File: src/rtl/systolic_skew_feeder.sv
// Edge feeder for the systolic PE array: buffers an N x N operand matrix and streams it with lane i delayed i cycles.
// Optional macro SKEW_FEEDER_REPEAT_EN keeps the matrix after a stream so a later start replays it.
module systolic_skew_feeder #(
   parameter int N  = 4,
   parameter int DW = 4
) (
   input  logic            clk,
   input  logic            rst,
   input  logic            load_valid,
   output logic            load_ready,
   input  logic [N*DW-1:0] load_row,
   input  logic            start,
   input  logic            clear,
   output logic            busy,
   output logic            done,
   output logic [N*DW-1:0] edge_data,
   output logic [N-1:0]    edge_valid
);

   localparam int TW = (N > 1) ? $clog2(2*N-1) : 1;
   localparam int RW = (N > 1) ? $clog2(N) : 1;
   localparam logic [TW-1:0] T_LAST   = TW'(2*N-2);
   localparam logic [RW-1:0] ROW_LAST = RW'(N-1);

   typedef enum logic [1:0] {EMPTY, READY, STREAM} state_t;

   state_t          state, state_nxt;
   logic [RW-1:0]   row_cnt;
   logic [TW-1:0]   t;
   logic [TW-1:0]   beat;
   logic            row_take, stream_go, stream_end;
   logic [DW-1:0]   buffer [N][N];
   logic [N*DW-1:0] beat_data;
   logic [N-1:0]    beat_valid;

   always_ff @(posedge clk or posedge rst) begin
      if (rst) state <= EMPTY;
      else     state <= state_nxt;
   end

   always_comb begin
      state_nxt  = state;
      row_take   = 1'b0;
      stream_go  = 1'b0;
      stream_end = 1'b0;
      case (state)
         EMPTY: begin
            if (load_valid) begin
               row_take = 1'b1;
               if (row_cnt == ROW_LAST) state_nxt = READY;
            end
         end
         READY: begin
            if (clear) begin
               state_nxt = EMPTY;
            end else if (start) begin
               stream_go = 1'b1;
               state_nxt = STREAM;
            end
         end
         STREAM: begin
            if (t == T_LAST) begin
               stream_end = 1'b1;
`ifdef SKEW_FEEDER_REPEAT_EN
               state_nxt  = READY;
`else
               state_nxt  = EMPTY;
`endif
            end
         end
         default: state_nxt = EMPTY;
      endcase
   end

   // Gated by rst so every output reads 0 while reset is held.
   assign load_ready = (state == EMPTY) && !rst;
   assign busy       = (state == STREAM);

   // Beat to be registered on this edge: 0 when a stream launches, else the next one.
   assign beat = stream_go ? '0 : t + 1'b1;

   always_comb begin
      beat_data  = '0;
      beat_valid = '0;
      for (int i = 0; i < N; i++) begin
         for (int j = 0; j < N; j++) begin
            if (beat == TW'(i + j)) begin
               beat_valid[i]        = 1'b1;
               beat_data[DW*i +: DW] = buffer[i][j];
            end
         end
      end
   end

   always_ff @(posedge clk or posedge rst) begin
      if (rst) begin
         row_cnt    <= '0;
         t          <= '0;
         edge_data  <= '0;
         edge_valid <= '0;
         done       <= 1'b0;
      end else begin
         done <= stream_end;
         if (row_take) row_cnt <= (row_cnt == ROW_LAST) ? '0 : row_cnt + 1'b1;
         if (stream_end) begin
            t          <= '0;
            edge_data  <= '0;
            edge_valid <= '0;
         end else if (stream_go || state == STREAM) begin
            t          <= beat;
            edge_data  <= beat_data;
            edge_valid <= beat_valid;
         end
      end
   end

   // Buffer has no reset; its contents only matter once a full matrix is loaded.
   always_ff @(posedge clk) begin
      if (row_take) begin
         for (int j = 0; j < N; j++) buffer[row_cnt][j] <= load_row[DW*j +: DW];
      end
   end

endmodule

File: config.mk
export PLATFORM = asap7
export DESIGN_NAME = systolic_skew_feeder
export DESIGN_NICKNAME = d
export VERILOG_FILES = /design/src/rtl/systolic_skew_feeder.sv
export SDC_FILE = /design/constraint.sdc
export NUM_CORES = 1
export LEC_CHECK = 0
export BUFFER_PORTS_ARGS = -buffer_cell BUFx2_ASAP7_75t_R
export CAP_MARGIN = 15
export CORE_MARGIN = 2
export CORE_UTILIZATION = 47
export CORNER = WC
export DETAILED_ROUTE_END_ITERATION = 8
export PLACE_DENSITY = 0.77
export SYNTH_ARGS = -nofsm -noshare
export SYNTH_HDL_FRONTEND = slang
export SYNTH_SLANG_ARGS = --single-unit
File: constraint.sdc
# times in ps, capacitances in fF
create_clock -name clk -period 900 [get_ports clk]
set_input_delay 0 -clock clk [delete_from_list [all_inputs] [get_ports clk]]
set_output_delay 0 -clock clk [all_outputs]
set_load 2 [all_outputs]
Yosys cells after proc, flatten, opt, wreduce, memory -nomap -nowiden
Memories as Yosys holds them, arrays and structs flattened.
Index checks and enable logic that the tools add are counted.

word-level totals
  output and inout port bits = 23
  register bits = 28
  bits in writable memories = 64
  memories = 1
  word-level logic and storage cells = 85
  input bits = 21
  bits in latches = 0
  memory bits (read-only) = 0

cells by class
  reduce and logical (&&, ||, !) cells = 7
  $lt $le $gt $ge = 0
  bitwise gates (word level) = 0
  $mul = 0
  eq/ne operators = 14
  shifts and indexed selects = 0
  add/subtract/negate cells = 2
  muxes and demuxes = 55
  div/mod/pow operators = 0

memory list
  name    depth  bits a word  read ports  clocked after memory_dff  wr ports  line  RTL
  buffer  4      16           4           0                         1         32    logic [DW-1:0] buffer [N][N];

operators by type and width
  operator               number
  $mux W4                18
  $mux W16               2
  $mux W1                25
  $eq A3 B3 Y1 const B   4
  $mux W2                6
  $mux W3                3
  $eq A3 B2 Y1 const B   2
  $pmux W2 S3            1
  $eq A2 B2 Y1 const B   2
  $ne A2 B1 Y1 const B   2
  $reduce_and A4 Y1      1
  $add A3 B1 Y3 const B  1
  $eq A3 B1 Y1 const B   1
  $logic_not A3 Y1       1
  $ne A3 B3 Y1 const B   1
  $add A2 B1 Y2 const B  1
  $eq A2 B1 Y1 const B   1
  $logic_not A2 Y1       1
  $ne A2 B2 Y1 const B   1
  $reduce_bool A2 Y1     1
  $logic_and A1 B1 Y1    1
  $logic_not A1 Y1       1
  $logic_or A1 B1 Y1     1

Depth between registers and ports, before layout
Gate-level depths: netlist of run 1.

  word-level depth = 11
  depth in mapped cells = 7
  gate-level depth less buffers = 6

Worst setup path after synthesis of run 1
OpenSTA, ideal clock, no wires.

  kind = reg-to-reg
  start = register state[0]
  end = register edge_data[0]
  arrival = 354.9 ps
  required time = 860.7 ps
  period minus slack after synthesis = 394.3 ps
  buffers on the path = 1
  stages on the path, launching flop included = 7
  slack = 505.7 ps
  library setup time = 39.3 ps
  cells stage by stage = DFFASRHQNx1 > INVx3 > AND4x2 > OR4x2 > BUFx6f > OA22x2 > AOI22x1

on the way
  cells in the longest elaborated chain, start to end = 10
  elaborated cells on any way between the ends = 17
  classes of those cells = eq/ne: 5; mux: 9; reduce/logical: 3

ends and longest elaborated chain
  item                      line  RTL
  start: declaration        27    state_t state, state_nxt;
  start signal: assignment  38    else state <= state_nxt;
  $eq A2 B1 Y1              46    case (state)
  $mux W1                   46
  $mux W3                   80    assign beat = stream_go ? '0 : t + 1'b1;
  $logic_not A3 Y1          87    if (beat == TW'(i + j)) begin
  $mux W4 (4 in a row)      87
  $mux W16                  109   end else if (stream_go || state == STREAM) begin
  $mux W16                  105   if (stream_end) begin
  end signal: assignment    111   edge_data <= beat_data;
  end: declaration          16    output logic [N*DW-1:0] edge_data,

Parallel ways exist; a longest one is shown, timed or not. The select of a mux whose other input is x is not followed.
A chain may end at the register's enable or synchronous reset.

Final worst setup path of run 1
  start = register t[2]
  end = register edge_data[8]

on the way
  cells in the longest elaborated chain, start to end = 9
  elaborated cells on any way between the ends = 16
  classes of those cells = add/sub: 1; eq/ne: 5; mux: 9; reduce/logical: 1

ends and longest elaborated chain
  item                      line  RTL
  start: declaration        29    logic [TW-1:0] t;
  start signal: assignment  110   t <= beat;
  $add A3 B1 Y3             80
  $mux W3                   80
  $eq A3 B2 Y1              87
  $mux W4 (4 in a row)      87
  $mux W16                  109
  $mux W16                  105

Parallel ways exist; a longest one is shown, timed or not. The select of a mux whose other input is x is not followed.

==> results of run 1 <==
[area by class of cell]
cell class,instances,area (µm²),share of cell area (%)
clock buffers,13,2.07,2.95
clock inverters,3,0.262,0.375
inverters,33,1.49,2.12
multi-input cells,246,24.9,35.5
flip-flops and latches,92,29.3,41.8
well taps,80,2.33,3.33
tie cells,28,1.22,1.75
repair buffers,117,8.53,12.2
[routing by layer]
metal / global-route usage (%) / wire length (µm)
M2: 13.3 / 427
M3: 14.4 / 656
M4: 1.61 / 102
M5: 2.81 / 53
M6: 0 / 0
M7: 0 / 0
[how the worst max path moves through the flow]
stage                     depth (start not counted)       endpoint  slack [ps]
after floorplan                                   6   edge_data[0]         506
after global placement                            4  edge_data[10]         368
after detailed placement                          4   edge_data[9]         360
after CTS                                         4  edge_data[11]         353
after global routing                              4   edge_data[9]         325
final                                             4   edge_data[8]         345
[critical path: stages (launching register included)]
cell and delay (ps):
DFFASRHQNx1 151, INVx1 133, OR4x2 142, OA222x2 68, AOI22x1 22
[cell usage after synthesis]
cell type / instances
AO21x1: 70
DFFHQNx1: 64
NOR2x1: 64
INVx1: 32
DFFASRHQNx1: 28
OA21x2: 18
AOI22x1: 16
OR4x1: 15
BUFx2: 13
OA211x2: 11
OA22x2: 8
OR3x1: 8
BUFx3: 7
BUFx6f: 7
NAND2x1: 7
OA222x2: 4
OR5x1: 4
XNOR2x2: 4
AND3x1: 3
AND3x2: 3
AOI21x1: 3
BUFx4f: 3
AND2x2: 2
AND3x4: 1
AND4x2: 1
AO32x1: 1
INVx3: 1
OR2x2: 1
OR4x2: 1
TIEHIx1: 1
XOR2x2: 1
[flip-flops by register name, indices dropped and copies added (netlist names)]
register / cells
buffer: 64
edge_data: 16
edge_valid: 4
t: 3
row_cnt: 2
state: 2
done: 1
[per-stage QoR]
stage | power (W) | hold slack, ps
after floorplan | 0.000392 | 6.69
after global placement | 0.000410 | 30.0
after detailed placement | 0.000413 | 30.4
after CTS | 0.000494 | 3.46
after global routing | 0.000511 | 0.689
final | 0.000494 | 0.123
[timing repair]
action                                  4_1_cts  5_1_grt
hold buffers                                 73        0
hold endpoints to repair                     78        0
endpoints found under the setup margin        0        0
[report_power, final]
group / leakage, nW / switching [W] / internal, W / total [W]
registers: 263 / 0.0000371 / 0.000180 / 0.000218
logic: 408 / 0.0000951 / 0.000111 / 0.000206
clock network: 44.1 / 0.0000329 / 0.0000374 / 0.0000704
[logic make-up (layout without fill, tap and decap cells)]
family / count (synthesis) / in the layout / synth area share [%]
compound gates: 131 / 131 / 23.7
flops: 92 / 92 / 50.0
buf+inv: 63 / 166 / 7.51
xor+xnor: 5 / 5 / 1.37
other cells: 1 / 28 / 0.0746
simple gates: 110 / 110 / 17.4
==> impl_results.md, run 1 <==
* # rows at 40
* Commonest non-fill, non-tap cells in the layout: BUFx2, AO21x1, NOR2x1, DFFHQNx1, INVx1
* Placed cell count at about 520
* First-pass GRT wire length at between 1.5 and 2 mm
* Final GP Congestion at 0.546
* Routed vias at roughly 4200
* Antenna viol nets, final at 0
* I/O pins at 44
* Synth Area per Inst at 0.146 µm²
* Post-Syn Instances at 402
* H-tree levels at 3
* Synth-to-Final Area Change at 19.6%
* Ant. Diodes at 0
* CTS tree: done
* Critical Path Start: t[2]
* Postcts setup bufs at 0
* CP endpoint kind: register
* FF+latch count, synth at 92
* Post-cts resize count at 0
* Max cap viols at 0
* Final HPWL DP at 812 µm
* Slew headroom at 23.0%
* Placed instance area at 62.4 µm²
* Leak Pwr at 715 nW
* Final Slew Violations at 0
* Worst slew pin tran at 246 ps
* Top cell type's share of synthesized area at 31.8%
* Fmax at approximately 1800 MHz
* Final Non-Filler Cells at 612
* Worst r2r src: t[2]
* GRT Total Usage at 6.63%
* Final period util at 61.7%
* Total grt overflow at 0
* Total Nets Final at about 550
* Reg2Reg Setup Slack at 345 ps
* Die area at 230 µm²
* Startpoint Class: register
* Filler cell count at 617
* Core Region at 120 µm²
* End of the worst register-to-register path: edge_data[8]
* CP Max Fanout at 21
* Final TNS setup at 0 ps
* TritonCTS buffer count at 9
* DRT iter0 DRCs at 161
* DRC at 0
* Setup violations, final at 0
* Hold WC Path Type: in -> async
* Die width at 15.2 µm
* Final core occ at 58.6%
* Seq/Total Area, Yosys at 50.0%
* Cell Area, Synth at 58.6 µm²
* Initial Util at 49.0%
* Pin count of the biggest net entering global routing at 33
* Worst-Skew Late Latency at 98 ps
* Clock buffer depth at 2
* Setup WS post-layout at 345 ps
* Reg clk slew, reported paths at 47 ps
* Final Hold Violating Endpoints at 0
* CP Class: reg -> reg
* Pre-Repair DR Iteration Count at 4
* Fin area at around 70 µm²
* Top area cells in the synthesized netlist: DFFHQNx1, DFFASRHQNx1, AO21x1
* Clock sinks at 92
* CP Data Required Time at ~960 ps
* Commonest non-fill, non-tap cell in the layout: BUFx2
* Post-Route WL at 1.24 mm
* PD cells at 7050 nW/µm²
* Status: completed
* Vias in the first global route at just under 4000
* Vias/cell at 6.84
* Worst r2r path cells at 4
* DIE HEIGHT at 15.2 µm
* Share of layout cells above drive strength 1 at 35.7%
* Root buffer cell: BUFx4
* WL/cell at 2.02 µm
* RSZ-0062 raised after global routing: false
* CP Data Arrival Time at 616 ps
* Synth unique cells at 31
* I/O Buffers at 43
* Warnings, synthesis at 1
* Final clock skew at 8.54 ps
* Dominant cell type by area after synthesis: DFFHQNx1
* Pre-CTS setup slack at around 360 ps
* IR drop worst, VDD at 3.69 mV
* Period minus WS final at ~550 ps
(Power assumes the default switching activity.)
==> run 2: changes to the inputs <==
- PLACE_DENSITY: 0.77 -> 0.8
- clock period: 900 -> 510 ps (I/O delays scaled with it)
==> run 2 against run 1 <==
Worst setup slack lost 310 ps. Critical path depth increased by 1. Flip-flop and latch count unchanged. Sequential power rose by 74%.
==> impl_results.md, run 2 (synthesis results as in run 1) <==
* Flop pwr share at 43.3% (was 44.0%)
* I/O pins at 44 (unchanged)
* Clock share of power at 14.1% (was 14.2%)
* Postcts setup bufs at 0 (unchanged)
* DIE HEIGHT at 15.2 µm (unchanged)
* Die area at 230 µm² (unchanged)
* Post-Route WL at 1.22 mm (was 1.24 mm)
* Worst-Skew Late Latency at 98 ps (about the same)
* Final period util at 93.3%
* GRT Total Usage at 6.52% (was 6.63%)
* Worst Setup EP: busy (was edge_data[8])
* Final Slew Violations at 0 (unchanged)
* Clock buffer depth at 2 (unchanged)
* Sw Ratio at 33.3% (was 33.4%)
* Initial Util at 49.0% (unchanged)
* Pre-Repair DR Iteration Count at 4 (unchanged)
* Reg clk slew, reported paths at 43 ps (was 47 ps)
* Startpoint Class: register (unchanged)
* Root buffer cell: BUFx4 (unchanged)
* Commonest non-fill, non-tap cell in the layout: BUFx2 (unchanged)
* Final HPWL DP at 833 µm (was 812 µm)
* First-pass GRT wire length at 1.94 mm (was 1.97 mm)
* Fin area at 71.0 µm² (was 70.1 µm²)
* CP endpoint kind: output pin (was register)
* I/O Buffers at 43 (unchanged)
* Final Hold Violating Endpoints at 0 (unchanged)
* Antenna viol nets, final at 0 (unchanged)
* CP Data Arrival Time at 476 ps (was 616 ps)
* Final TNS setup at 0 ps (unchanged)
* Period minus WS final at 476 ps
* DRT iter0 DRCs at 112 (was 161)
* Psw at 0.000292 W (was 0.000165 W)
* Fmax at 2100 MHz
* Die width at 15.2 µm (unchanged)
* CP Data Required Time at 510 ps (was 961 ps)
* Logic pwr share at 42.6% (was 41.7%)
* Status: completed (unchanged)
* Largest register FFs at 64 (unchanged)
* Total grt overflow at 0 (unchanged)
* CP Class: reg -> out (was reg -> reg)
* Critical Path Start: state[1] (was t[2])
* Hold WC Path Type: in -> async (unchanged)
* WL/cell at 1.97 µm (was 2.02 µm)
* Final clock skew at 7.76 ps (was 8.54 ps)
* Leak Pwr at 746 nW (was 715 nW)
* Worst slew pin tran at 202 ps (was 246 ps)
* Biggest regs: buffer x64, edge_data x16, edge_valid x4 (unchanged)
* DRC at 0 (unchanged)
* Core Region at 120 µm² (unchanged)
* End of the worst register-to-register path: buffer[2][10] (was edge_data[8])
* Synth-to-Final Area Change at 21.2% (was 19.6%)
* H-tree levels at 3 (unchanged)
* Filler cell count at 591 (was 617)
* Slew headroom at 37.0% (was 23.0%)
* Clock sinks at 92 (unchanged)
* Commonest non-fill, non-tap cells in the layout: BUFx2, AO21x1, NOR2x1, DFFHQNx1, INVx1 (unchanged)
* PD cells at 12400 nW/µm² (was 7050 nW/µm²)
* Ant. Diodes at 0 (unchanged)
* Max cap viols at 0 (unchanged)
* Vias/cell at 6.72 (was 6.84)
* TritonCTS buffer count at 9 (unchanged)
* # rows at 40 (unchanged)
* CTS tree: done (unchanged)
* Pint at 0.000586 W (was 0.000328 W)
* Final GP Congestion at 0.542 (was 0.546)
* Worst r2r path cells at 6 (was 4)
* Worst r2r src: state[0] (was t[2])
* Reg2Reg Setup Slack at 47 ps (was 345 ps)
* Share of layout cells above drive strength 1 at 36.8% (was 35.7%)
* Setup violations, final at 0 (unchanged)
* Post-cts resize count at 0 (unchanged)
* RSZ-0062 raised after global routing: false (unchanged)
* Routed vias at 4174 (was 4184)
* CP Max Fanout at 7 (was 21)
* IR drop worst, VDD at 6.08 mV (was 3.69 mV)
* Pin count of the biggest net entering global routing at 33 (unchanged)
* Total Nets Final at 557 (was 548)
* Reg with most FFs: buffer (unchanged)
* Hold-fix buffers, CTS at 71 (was 73)
* Placed instance area at 63.5 µm² (was 62.4 µm²)
* Vias in the first global route at 3967 (was 3893)
-- run 2: worst min path at each step --
stage	startpoint	endpoint	slack, ps	cells past startpoint
CTS	rst	edge_data[7]	8	4
global placement	load_row[5]	buffer[3][9]	45	3
floorplan	load_row[5]	buffer[3][9]	7	2
global route	clear	state[0]	8	6
finish	rst	edge_data[7]	5	4
detailed placement	load_row[5]	buffer[3][9]	45	3
-- run 2: critical path, cell delays in order, from the launching register on --
cell,delay [ps]
DFFASRHQNx1,117
INVx1,43
NAND2x1,58
INVx1,62
BUFx3,56
BUFx2,39
-- run 2: layout make-up --
cell class,instances,area (µm²),share of cell area [%]
sequential,92,29.3,41.2
multi-input combinational,246,24.9,35.0
timing repair buffer,126,9.46,13.3
tap,80,2.33,3.28
clock buffer,14,2.14,3.02
inverter,33,1.49,2.09
tie,28,1.22,1.72
clock inverter,2,0.204,0.287
-- run 2: through the flow --
stage	total power, W	util [%]	hold WS, ps	cells	worst slack (ps)
floorplan	0.000691	-	6.69	429	116
finish	0.000878	59.4	5.06	621	34.2
CTS	0.000879	59.4	8.27	621	33.6
global route	0.000908	59.4	8.29	621	8.93
detailed placement	0.000737	53.1	45.4	534	70.1
global placement	0.000731	53.1	44.9	534	75.9
-- run 2: power by group through the flow --
stage,clock network (W),logic [W],registers [W]
after detailed placement,0,0.000351,0.000387
after global placement,0,0.000345,0.000386
after global routing,0.000130,0.000393,0.000385
final,0.000124,0.000374,0.000380
after CTS,0.000124,0.000375,0.000380
after floorplan,0,0.000315,0.000376
-- run 2: metal layers --
| layer | GRT usage (%) | wire length [µm] | vias up | part of all wire [%] |
|---|---|---|---|---|
| M1 | - | - | 1626 | - |
| M2 | 13.7 | 436 | 2253 | 36 |
| M3 | 13.9 | 628 | 251 | 51 |
| M4 | 1.79 | 111 | 44 | 9.1 |
| M5 | 2.27 | 47 | 0 | 3.8 |
| M6 | 0 | 0 | 0 | 0 |
| M7 | 0 | 0 | - | 0 |
